## src/rtl/mem_map_pkg.sv

```systemverilog
// Data-memory map shared by DataMemory and store_buffer: window constants,
// the buffered-store entry layout and the window check.
package mem_map_pkg;

  localparam logic [31:0] DMEM_BASE  = 32'h1001_0000;
  localparam logic [31:0] DMEM_LIMIT = 32'h1001_1000;

  typedef struct packed {
    logic        valid;
    logic [29:0] addr;
    logic [31:0] data;
  } sb_entry_t;

  // Window is [base, limit): the limit address itself is outside.
  function automatic logic in_dmem_window(input logic [31:0] addr,
                                          input logic [31:0] base  = DMEM_BASE,
                                          input logic [31:0] limit = DMEM_LIMIT);
    return (addr >= base) && (addr < limit);
  endfunction

endpackage

```

## src/rtl/store_buffer_match.sv

```systemverilog
// Load-probe compare for store_buffer: DEPTH-way word-address match, youngest
// matching entry (closest to the tail) supplies sel_data_o.
module store_buffer_match
  import mem_map_pkg::*;
#(
  parameter int DEPTH = 4,
  localparam int PW = $clog2(DEPTH)
) (
  input  sb_entry_t         entries_i [DEPTH],
  input  logic [PW-1:0]     rd_ptr_i,
  input  logic              ld_valid_i,
  input  logic [29:0]       ld_word_i,
  output logic              match_o,
  output logic [31:0]       sel_data_o
);

  logic [PW-1:0] idx;

  // Walk oldest to youngest from the head; a later hit overrides an earlier one.
  always_comb begin
    match_o    = 1'b0;
    sel_data_o = '0;
    idx        = '0;
    for (int k = 0; k < DEPTH; k++) begin
      idx = rd_ptr_i + PW'(k);
      if (ld_valid_i && entries_i[idx].valid && (entries_i[idx].addr == ld_word_i)) begin
        match_o    = 1'b1;
        sel_data_o = entries_i[idx].data;
      end
    end
  end

endmodule

```

## src/rtl/store_buffer.sv

```systemverilog
// Posted-write store buffer in front of DataMemory. Load forwarding is built
// when STORE_BUFFER_FWD_EN is defined; otherwise matching loads are stalled.
module store_buffer
  import mem_map_pkg::*;
#(
  parameter int          DEPTH      = 4,
  parameter logic [31:0] DMEM_BASE  = 32'h1001_0000,
  parameter logic [31:0] DMEM_LIMIT = 32'h1001_1000
) (
  input  logic        clock,
  input  logic        clear,
  input  logic        st_valid,
  input  logic [31:0] st_addr,
  input  logic [31:0] st_data,
  output logic        st_ready,
  input  logic        ld_valid,
  input  logic [31:0] ld_addr,
  output logic        ld_hit,
  output logic [31:0] ld_data,
  output logic        ld_stall,
  input  logic        drain_stall,
  output logic        mem_write,
  output logic [31:0] mem_address,
  output logic [31:0] mem_write_data,
  output logic        empty,
  output logic        bad_store
);

  localparam int PW = $clog2(DEPTH);
  localparam int CW = PW + 1;
  localparam logic [CW-1:0] FULL_COUNT = CW'(DEPTH);

  sb_entry_t     entries_q [DEPTH];
  sb_entry_t     entries_d [DEPTH];
  logic [PW-1:0] wr_ptr_q, wr_ptr_d;
  logic [PW-1:0] rd_ptr_q, rd_ptr_d;
  logic [CW-1:0] count_q, count_d;
  logic          bad_store_q, bad_store_d;

  logic [31:0]   st_word_addr;
  logic          store_take, store_in_win, push, pop;
  logic          fwd_match;
  logic [31:0]   fwd_data;
  logic          unused_addr_bits;

  assign unused_addr_bits = ^{st_addr[1:0], ld_addr[1:0]};

  // Handshake: a store is consumed when st_valid && st_ready at posedge;
  // st_ready depends only on registered count, so a same-cycle pop never frees a slot.
  assign empty        = (count_q == '0);
  assign st_ready     = (count_q != FULL_COUNT);
  assign st_word_addr = {st_addr[31:2], 2'b00};
  assign store_take   = st_valid && st_ready;
  assign store_in_win = in_dmem_window(st_word_addr, DMEM_BASE, DMEM_LIMIT);
  assign push         = store_take && store_in_win;

  assign mem_write      = !empty && !drain_stall;
  assign pop            = mem_write;
  assign mem_address    = {entries_q[rd_ptr_q].addr, 2'b00};
  assign mem_write_data = entries_q[rd_ptr_q].data;
  assign bad_store      = bad_store_q;

  always_comb begin
    entries_d   = entries_q;
    wr_ptr_d    = wr_ptr_q;
    rd_ptr_d    = rd_ptr_q;
    count_d     = count_q;
    bad_store_d = bad_store_q | (store_take && !store_in_win);
    if (pop) begin
      entries_d[rd_ptr_q].valid = 1'b0;
      rd_ptr_d = rd_ptr_q + PW'(1);
    end
    // With 1..DEPTH-1 entries wr_ptr != rd_ptr, so push never lands on the popped slot.
    if (push) begin
      entries_d[wr_ptr_q] = '{valid: 1'b1, addr: st_addr[31:2], data: st_data};
      wr_ptr_d = wr_ptr_q + PW'(1);
    end
    case ({push, pop})
      2'b10:   count_d = count_q + CW'(1);
      2'b01:   count_d = count_q - CW'(1);
      default: count_d = count_q;
    endcase
  end

  always_ff @(posedge clock or posedge clear) begin
    if (clear) begin
      for (int i = 0; i < DEPTH; i++) entries_q[i] <= '0;
      wr_ptr_q    <= '0;
      rd_ptr_q    <= '0;
      count_q     <= '0;
      bad_store_q <= 1'b0;
    end else begin
      entries_q   <= entries_d;
      wr_ptr_q    <= wr_ptr_d;
      rd_ptr_q    <= rd_ptr_d;
      count_q     <= count_d;
      bad_store_q <= bad_store_d;
    end
  end

  store_buffer_match #(.DEPTH(DEPTH)) u_match (
    .entries_i  (entries_q),
    .rd_ptr_i   (rd_ptr_q),
    .ld_valid_i (ld_valid),
    .ld_word_i  (ld_addr[31:2]),
    .match_o    (fwd_match),
    .sel_data_o (fwd_data)
  );

`ifdef STORE_BUFFER_FWD_EN
  assign ld_hit   = fwd_match;
  assign ld_data  = fwd_data;
  assign ld_stall = 1'b0;
`else
  logic unused_fwd_data;
  assign unused_fwd_data = ^fwd_data;
  assign ld_hit   = 1'b0;
  assign ld_data  = '0;
  assign ld_stall = fwd_match;
`endif

endmodule

```

## config.mk

```make
export PLATFORM = ihp-sg13g2
export DESIGN_NAME = store_buffer
export DESIGN_NICKNAME = d
export VERILOG_FILES = /design/src/rtl/mem_map_pkg.sv /design/src/rtl/store_buffer_match.sv /design/src/rtl/store_buffer.sv
export SDC_FILE = /design/constraint.sdc
export NUM_CORES = 1
export LEC_CHECK = 0
export BUFFER_PORTS_ARGS = -buffer_cell sg13g2_buf_4
export CORE_MARGIN = 20
export CORE_UTILIZATION = 60
export DETAILED_ROUTE_END_ITERATION = 8
export GPL_ROUTABILITY_DRIVEN = 0
export PLACE_DENSITY = 0.88
export SYNTH_ARGS = -nofsm -noshare
export SYNTH_HDL_FRONTEND = slang
export SYNTH_HIERARCHICAL = 1
export SYNTH_SLANG_ARGS = --single-unit
```

## constraint.sdc

```tcl
create_clock -name clock -period 13.1 [get_ports clock]
set_input_delay 3.275 -clock clock [delete_from_list [all_inputs] [get_ports clock]]
set_output_delay 3.275 -clock clock [all_outputs]
set_load 0.005 [all_outputs]
```

==> results of run 1 <==
-- critical path, stage by stage --
cell     delay [ns]
buf_4          0.07
inv_1          0.04
buf_1          0.18
or2_1          0.13
nand4_1        0.10
a22oi_1        0.11
nand4_1        0.17
nor4_1         0.19
or4_1          0.17
buf_4          0.10
-- per-layer routing --
metal | up-vias | wire (um)
Metal4 | 6 | 2550
Metal3 | 366 | 21100
Metal2 | 4584 | 28800
Metal1 | 4900 | -
Metal5 | - | 64
-- cells in the final DEF, fill, tap and decap left out --
master	n
a21o_1	3
a21oi_1	22
a221oi_1	12
a22oi_1	18
and2_1	12
and3_1	4
and4_1	4
buf_1	117
buf_16	16
buf_4	145
buf_8	33
dfrbpq_1	184
inv_1	45
inv_4	1
mux2_1	292
mux2_2	6
mux4_1	79
nand2_1	22
nand2b_1	14
nand3_1	19
nand3b_1	3
nand4_1	23
nor2_1	33
nor2b_1	10
nor3_1	13
nor3_2	1
nor4_1	7
nor4_2	6
o21ai_1	25
or2_1	19
or3_2	1
or4_1	5
tielo	247
xnor2_1	90
xor2_1	21
-- sequential cells by signal, summed over array words and instances, names as in the netlist --
register,flops
bad_store,1
count_q,3
entries_q,176
rd_ptr_q,2
wr_ptr_q,2
-- area by class of cell --
type | instances | area, um^2 | share of cell area, %
clock buffers | 49 | 1500 | 5.32
inverters | 38 | 212 | 0.750
tie cells | 247 | 1790 | 6.34
clock inverters | 8 | 43.5 | 0.154
flip-flops and latches | 184 | 9010 | 31.9
multi-input cells | 764 | 12800 | 45.1
repair buffers | 262 | 2950 | 10.4
-- power by group through the flow --
stage | Combinational [mW] | Sequential [mW] | Clock (mW)
floorplan | 0.743 | 0.784 | 0
global placement | 0.735 | 0.780 | 0
detailed placement | 0.743 | 0.780 | 0
CTS | 0.749 | 0.773 | 0.545
global route | 0.806 | 0.773 | 0.571
finish | 0.768 | 0.773 | 0.547
-- stage by stage --
| stage | util, % | setup WS, ns | total power [mW] | hold slack, ns |
|---|---|---|---|---|
| final | 71.7 | 5.29 | 2.09 | 0.286 |
| after global routing | 71.7 | 5.24 | 2.15 | 0.310 |
| after CTS | 71.7 | 5.29 | 2.07 | 0.287 |
| after detailed placement | 67.8 | 5.30 | 1.52 | 0.279 |
| after global placement | 67.8 | 5.30 | 1.51 | 0.278 |
| after floorplan | - | 5.49 | 1.53 | 0.267 |
-- path summary, 6_finish.rpt --
| check | start | end | slack, ns | cells past startpoint |
|---|---|---|---|---|
| min in group asynchronous | clear | entries_q[5]$_DFFE_PP0P_ | 3.24 | 2 |
| setup / recovery | ld_addr[22] | ld_stall | 5.29 | 10 |
| hold / removal | bad_store$_DFF_PP0_ | bad_store$_DFF_PP0_ | 0.29 | 2 |
| setup reg to reg | count_q[1]$_DFFE_PP0P_ | entries_q[144]$_DFFE_PP0P_ | 10.10 | 10 |
| max in group asynchronous | clear | entries_q[213]$_DFFE_PP0P_ | 8.06 | 9 |
| hold reg to reg | bad_store$_DFF_PP0_ | bad_store$_DFF_PP0_ | 0.29 | 2 |
==> flow_metrics.tcl, run 1 <==
set metrics [dict create \
    tritoncts "built" \
    status "finished, violations left" \
    nets 1647 \
    pwr-share-seq_pct 37.0 \
    slew_headroom_pct 74.6 \
    dr.pass1.iters 5 \
    syn_inst 1146 \
    syn2layout_area_growth_pct 16.9 \
    clock.fmax_mhz 128 \
    peakVddDrop_mv 1.22 \
    p_clk_share_pct 26.2 \
    cts_hold_buf 0 \
    place_inst 1495 \
    clk_path_buf_depth 3 \
    placed_cell_area_um2 26700 \
    grt_usage_pct 11.7 \
    grt_max_degree 17 \
    via_count 9856 \
    die_h_um 241 \
    core_um2 39400 \
    crit_type "in -> out" \
    die_x_um 241 \
    use_metal4_pct 0.450 \
    cts_sinks 184 \
    fillers 1606 \
    comb_power_share_pct 36.8 \
    cts-root-buf "buf_8" \
    drv_slew 0 \
    cts_buffers 49 \
    postCtsSetupRepairBufs 0 \
    routedWlPerCell_um 33.9 \
    grt_overflow 0 \
    yosysWarningCount 4 \
    via_per_inst 6.35 \
    setup_tns_ns 0 \
    grt_pass1_vias 10200 \
    ant_nets 0 \
    critPathMaxFanout 8 \
    rsz0062_at_grt "false" \
    syn-cell-area_um2 24200 \
    nWellTaps 0 \
    rows 52 \
    path_clk_slew_ns 0.03 \
    drt_iter0_markers 889 \
    hpwl_um 39100 \
    cts_resized 0 \
    grt.busiest_layer "Metal2" \
    instances_no_fill 1552 \
    worstPathRequired_ns 9.82 \
    power.internal_mw 1.59 \
    fin_area_um2 28300 \
    finalCriticalPeriod_ns 7.81 \
    grt_pass1_wl_um 78000 \
    grt.metal2_usage_pct 31.1 \
    powerDensity_nw_per_um2 73.8 \
    grt_antenna_before_repair 0 \
    io_pins 203 \
    htree_levels 5 \
    hold_class "reg -> reg" \
    avgSynthCellArea_um2 21.1 \
    hold_viol 0 \
    leakage_nw 910 \
    drcViolationCount 0 \
    fin_crit_sh_pct 59.6 \
    metal3_usage_pct 16.8 \
    arrival_ns 4.53 \
    finalSetupViolations 0 \
    clk_latency_ns 0.37 \
    switching_share_pct 23.8 \
    antenna_cells 0 \
    drv_fanout 1 \
    portBuffers 145 \
    failed_checks "fanout limit" \
    p_switching_mw 0.496 \
    max_cap_violations 0 \
    crit_path_end_kind "output port" \
    wl_um 52600 \
    initial_core_util_pct 61.4 \
    drive_above_1_share_pct 13.5 \
    design.die.area_um2 58000 \
    cp-start-kind "input pin" \
    worst_pin_slew_ns 0.637 \
    finClkSkew_ns 0.00701 \
]
(Power assumes the default switching activity.)
==> inputs of run 2 (changes only) <==
Clock period 13.1 ns to 7.2 ns, I/O delays scaled along.
==> run 2 against run 1 <==
  * The flow still finishes with violations (fanout limit)
  * Global-route usage shrank 0.18 points
  * Routed wire length shrank 1.5%
  * Total power grew 82%
  * Hold slack is essentially flat
  * Core utilization is essentially flat
  * Largest power group unchanged
==> flow_metrics.tcl, run 2 (same netlist as run 1, synthesis figures left out) <==
set metrics [dict create \
    status "finished, violations left" \
    failed_checks "fanout limit" \
    power.internal_mw 2.89 \
    worst_pin_slew_ns 0.695 \
    cts_hold_buf 0 \
    critical-path-top-delay-family "simple AND/OR/NAND/NOR gates" \
    powerDensity_nw_per_um2 134 \
    placed_cell_area_um2 26700 \
    grt_pass1_wl_um 77100 \
    path_clk_slew_ns 0.03 \
    initial_core_util_pct 61.4 \
    crit_path_end_kind "output port" \
    setup_tns_ns 0 \
    power.total_mw 3.79 \
    final_cell_mix "292 x mux2_1, 247 x tielo, 184 x dfrbpq_1" \
    drcViolationCount 0 \
    cts_resized 0 \
    clk_path_buf_depth 3 \
    nets 1646 \
    arrival_ns 3.06 \
    critPathMaxFanout 6 \
    cts-root-buf "buf_8" \
    switching_share_pct 23.6 \
    cts_sinks 184 \
    routedWlPerCell_um 33.4 \
    via_per_inst 6.36 \
    dr.pass1.iters 4 \
    comb_power_share_pct 36.5 \
    finClkSkew_ns 0.00796 \
    grt_usage_pct 11.5 \
    seq_area_um2 9010 \
    finalSetupViolations 0 \
    tritoncts "built" \
    rsz0062_at_grt "false" \
    grt_pass1_vias 10100 \
    nWellTaps 0 \
    fin_crit_sh_pct 67.5 \
    cp-start-kind "input pin" \
    drt_iter0_markers 710 \
    peakVddDrop_mv 1.53 \
    final_common_cell "mux2_1" \
    syn2layout_area_growth_pct 16.8 \
    htree_levels 5 \
    slowest_stage "nand4_1" \
    p_clk_share_pct 26.2 \
    finalCriticalPeriod_ns 4.86 \
    worstPathRequired_ns 5.40 \
    slowest_delay_ns 0.25 \
    regMostFlops "entries_q" \
    wl_um 51800 \
    grt_overflow 0 \
    place_inst 1494 \
    crit_type "in -> out" \
    clk_latency_ns 0.37 \
    largest_register_ff_count 176 \
    via_count 9870 \
    drive_above_1_share_pct 13.5 \
    crit_path_frequent_cell "buf_4" \
    multi_input_area_um2 12800 \
    p_switching_mw 0.895 \
    slew_headroom_pct 72.3 \
    portBuffers 145 \
    grt_max_degree 17 \
    hpwl_um 38600 \
    hold_viol 0 \
    path_buf_inv 3 \
    reg_top3 "entries_q (176), count_q (3)" \
    grt_antenna_before_repair 0 \
    die_x_um 241 \
    drv_slew 0 \
    pwr-share-seq_pct 37.2 \
    drv_fanout 1 \
    postCtsSetupRepairBufs 0 \
    cts_buffers 49 \
    crit_chain "buf_4, inv_1, or2_1, a21oi_1, nor4_1, nand4_1, nor4_2, or4_1, buf_4" \
    r2r_slack_ns 4.64 \
    io_pins 203 \
    antenna_cells 0 \
    core_um2 39400 \
    design.die.area_um2 58000 \
    instances_no_fill 1551 \
    ant_nets 0 \
    max_cap_violations 0 \
    fin_area_um2 28300 \
    die_h_um 241 \
    rows 52 \
    fillers 1584 \
    hold_class "reg -> reg" \
    leakage_nw 923 \
    clock.fmax_mhz 206 \
]
[run 2: layout make-up]
type,instances,area share [%]
clock buffer,49,5.32
clock inverter,8,0.154
timing repair buffer,261,10.4
inverter,38,0.751
sequential,184,31.9
tie,247,6.34
multi-input combinational,764,45.2
[run 2: final timing paths]
kind / startpoint / to / depth (start not counted)
worst min-delay path: bad_store$_DFF_PP0_ / bad_store$_DFF_PP0_ / 2
max in group asynchronous: clear / entries_q[146]$_DFFE_PP0P_ / 6
worst max register to register: count_q[1]$_DFFE_PP0P_ / entries_q[94]$_DFFE_PP0P_ / 9
worst max-delay path: ld_addr[7] / ld_stall / 9
worst min register to register: bad_store$_DFF_PP0_ / bad_store$_DFF_PP0_ / 2
min in group asynchronous: clear / entries_q[194]$_DFFE_PP0P_ / 2
[run 2: per-layer routing]
layer | part of all wire (%) | routed length, um | up-vias | GRT usage (%)
Metal5 | 0.12 | 60 | - | 0
Metal1 | - | - | 4891 | -
Metal3 | 40 | 20900 | 355 | 16.5
Metal4 | 4.5 | 2340 | 11 | 0.518
Metal2 | 55 | 28500 | 4613 | 30.6
[run 2: power by group through the flow]
stage	Combinational, mW	Sequential, mW	Clock [mW]
floorplan	1.35	1.43	0
global placement	1.33	1.42	0
detailed placement	1.34	1.42	0
CTS	1.35	1.41	0.993
global route	1.45	1.41	1.04
finish	1.39	1.41	0.994
[run 2: stage by stage]
stage | worst slack, ns | util, % | hold slack (ns)
2_1_floorplan | 2.07 | - | 0.267
3_3_place_gp | 2.36 | 67.8 | 0.279
3_5_place_dp | 2.36 | 67.8 | 0.298
4_1_cts | 2.35 | 71.7 | 0.290
5_1_grt | 2.26 | 71.7 | 0.306
6_report | 2.34 | 71.7 | 0.286
[run 2: worst min-delay path: stages (launching register included)]
cell and delay (ns):
dfrbpq_1 0.18, inv_1 0.03, o21ai_1 0.04
==> inputs of run 3 (changes only) <==
Settings changed: CORE_UTILIZATION 60 to 54, PLACE_DENSITY 0.88 to 0.84.
Clock period 7.2 ns to 4.2 ns, I/O delays scaled along.
==> run 3 against run 2 <==
  * The flow still finishes with violations (fanout limit)
  * Flip-flop and latch count unchanged
  * Clock skew increased by 0.0020 ns
  * Total power increased by 71%
  * Sequential power increased by 72%
  * Global-route usage decreased by 1.6 points
  * Via count decreased by 3.7%
  * Core utilization decreased by 7.1 points
  * Combinational power increased by 71%
  * Routed wire length decreased by 6.1%
  * Sequential share of layout area decreased by 0.084 points
  * Cell count increased by 0.45%
==> flow_metrics.tcl, run 3 (same netlist as run 1, synthesis figures left out) <==
set metrics [dict create \
    crit_path_end_kind "output port" \
    nWellTaps 0 \
    path_buf_inv 3 \
    cts_buffers 49 \
    finalCriticalPeriod_ns 3.61 \
    instances_no_fill 1558 \
    via_count 9508 \
    crit_type "reg -> out" \
    regMostFlops "entries_q" \
    slew_headroom_pct 76.3 \
    die_h_um 252 \
    die_x_um 252 \
    placed_cell_area_um2 26800 \
    via_per_inst 6.10 \
    dr.pass1.iters 5 \
    hpwl_um 38600 \
    ant_nets 0 \
    grt_pass1_wl_um 72600 \
    critPathMaxFanout 7 \
    drt_iter0_markers 564 \
    design.die.area_um2 63400 \
    clock.fmax_mhz 277 \
    cts_sinks 184 \
    grt_usage_pct 9.93 \
    power.total_mw 6.47 \
    tritoncts "built" \
    setup_tns_ns 0 \
    postCtsSetupRepairBufs 0 \
    drive_above_1_share_pct 14.1 \
    nets 1653 \
    final_common_cell "mux2_1" \
    grt_max_degree 17 \
    crit_chain "buf_1, buf_1, mux4_1, xnor2_1, nand2_1, nor4_1, nand4_1, nor4_2, or4_1, buf_4" \
    rows 55 \
    worst_pin_slew_ns 0.595 \
    slowest_delay_ns 0.29 \
    io_pins 203 \
    crit_path_frequent_cell "buf_1" \
    finalSetupViolations 0 \
    antenna_cells 0 \
    cp-start-kind "register" \
    cts_resized 0 \
    drv_slew 0 \
    portBuffers 145 \
    peakVddDrop_mv 3.33 \
    reg_top3 "entries_q (176), count_q (3)" \
    drv_fanout 1 \
    grt_antenna_before_repair 0 \
    grt_pass1_vias 9988 \
    max_cap_violations 0 \
    cts_hold_buf 0 \
    hold_viol 0 \
    final_cell_mix "292 x mux2_1, 247 x tielo, 184 x dfrbpq_1" \
    rsz0062_at_grt "false" \
    htree_levels 5 \
    grt_overflow 0 \
    fin_crit_sh_pct 86.1 \
    clk_latency_ns 0.37 \
    arrival_ns 2.56 \
    place_inst 1501 \
    worstPathRequired_ns 3.15 \
    path_clk_slew_ns 0.03 \
    cts-root-buf "buf_8" \
    drcViolationCount 0 \
    initial_core_util_pct 55.1 \
    hold_ws_ns 0.289 \
    slowest_stage "mux4_1" \
    syn2layout_area_growth_pct 17.2 \
    finClkSkew_ns 0.0100 \
    clk_path_buf_depth 3 \
    wl_um 48700 \
    hold_class "reg -> reg" \
    critical-path-top-delay-family "simple AND/OR/NAND/NOR gates" \
    fin_area_um2 28400 \
    largest_register_ff_count 176 \
    core_um2 43900 \
    routedWlPerCell_um 31.2 \
    leakage_nw 1190 \
    status "finished, violations left" \
    failed_checks "fanout limit" \
    powerDensity_nw_per_um2 228 \
]
run 3: changes by cell type in the layout (fill, tap and decap cells not counted), sizes merged:
cell	before	now
buf	310	317
run 3: where the power goes:
part           internal, mW  switching, mW
Combinational          1.43          0.940
Clock                  1.14          0.546
Sequential             2.40         0.0185
run 3: area by class of cell:
cell class	instances	area, um^2
Fill cell	1991	15600
Multi-Input combinational cell	764	12800
Sequential cell	184	9010
Timing Repair Buffer	268	3020
Tie cell	247	1790
Clock buffer	49	1500
Inverter	38	214
Clock inverter	8	43.5
run 3: path summary, 6_finish.rpt:
path / endpoint / slack (ns) / cells after the start / from
max: ld_stall / 0.59 / 10 / rd_ptr_q[0]$_DFFE_PP0P_
min: bad_store$_DFF_PP0_ / 0.29 / 2 / bad_store$_DFF_PP0_
max reg2reg: entries_q[160]$_DFFE_PP0P_ / 2.24 / 7 / count_q[0]$_DFFE_PP0P_
min reg2reg: bad_store$_DFF_PP0_ / 0.29 / 2 / bad_store$_DFF_PP0_
max in group asynchronous: entries_q[12]$_DFFE_PP0P_ / 2.14 / 7 / clear
min in group asynchronous: wr_ptr_q[1]$_DFFE_PP0P_ / 0.95 / 2 / clear
run 3: worst min-delay path, stage by stage, from the launching register on:
cell and delay (ns):
dfrbpq_1 0.18, inv_1 0.04, o21ai_1 0.04
run 3: metal layers:
layer	track usage, %	share of wire (%)	wire [um]	up-vias
Metal1	-	-	-	4912
Metal2	25.4	54	26300	4345
Metal3	15.1	42	20600	251
Metal4	0.263	3.6	1770	0
Metal5	0	0	0	-
run 3: stage by stage:
step                      utilization, %  setup WS, ns
after floorplan                        -          1.04
after global placement              61.1         0.835
after detailed placement            61.1         0.820
after CTS                           64.6         0.607
after global routing                64.6         0.466
final                               64.6         0.586
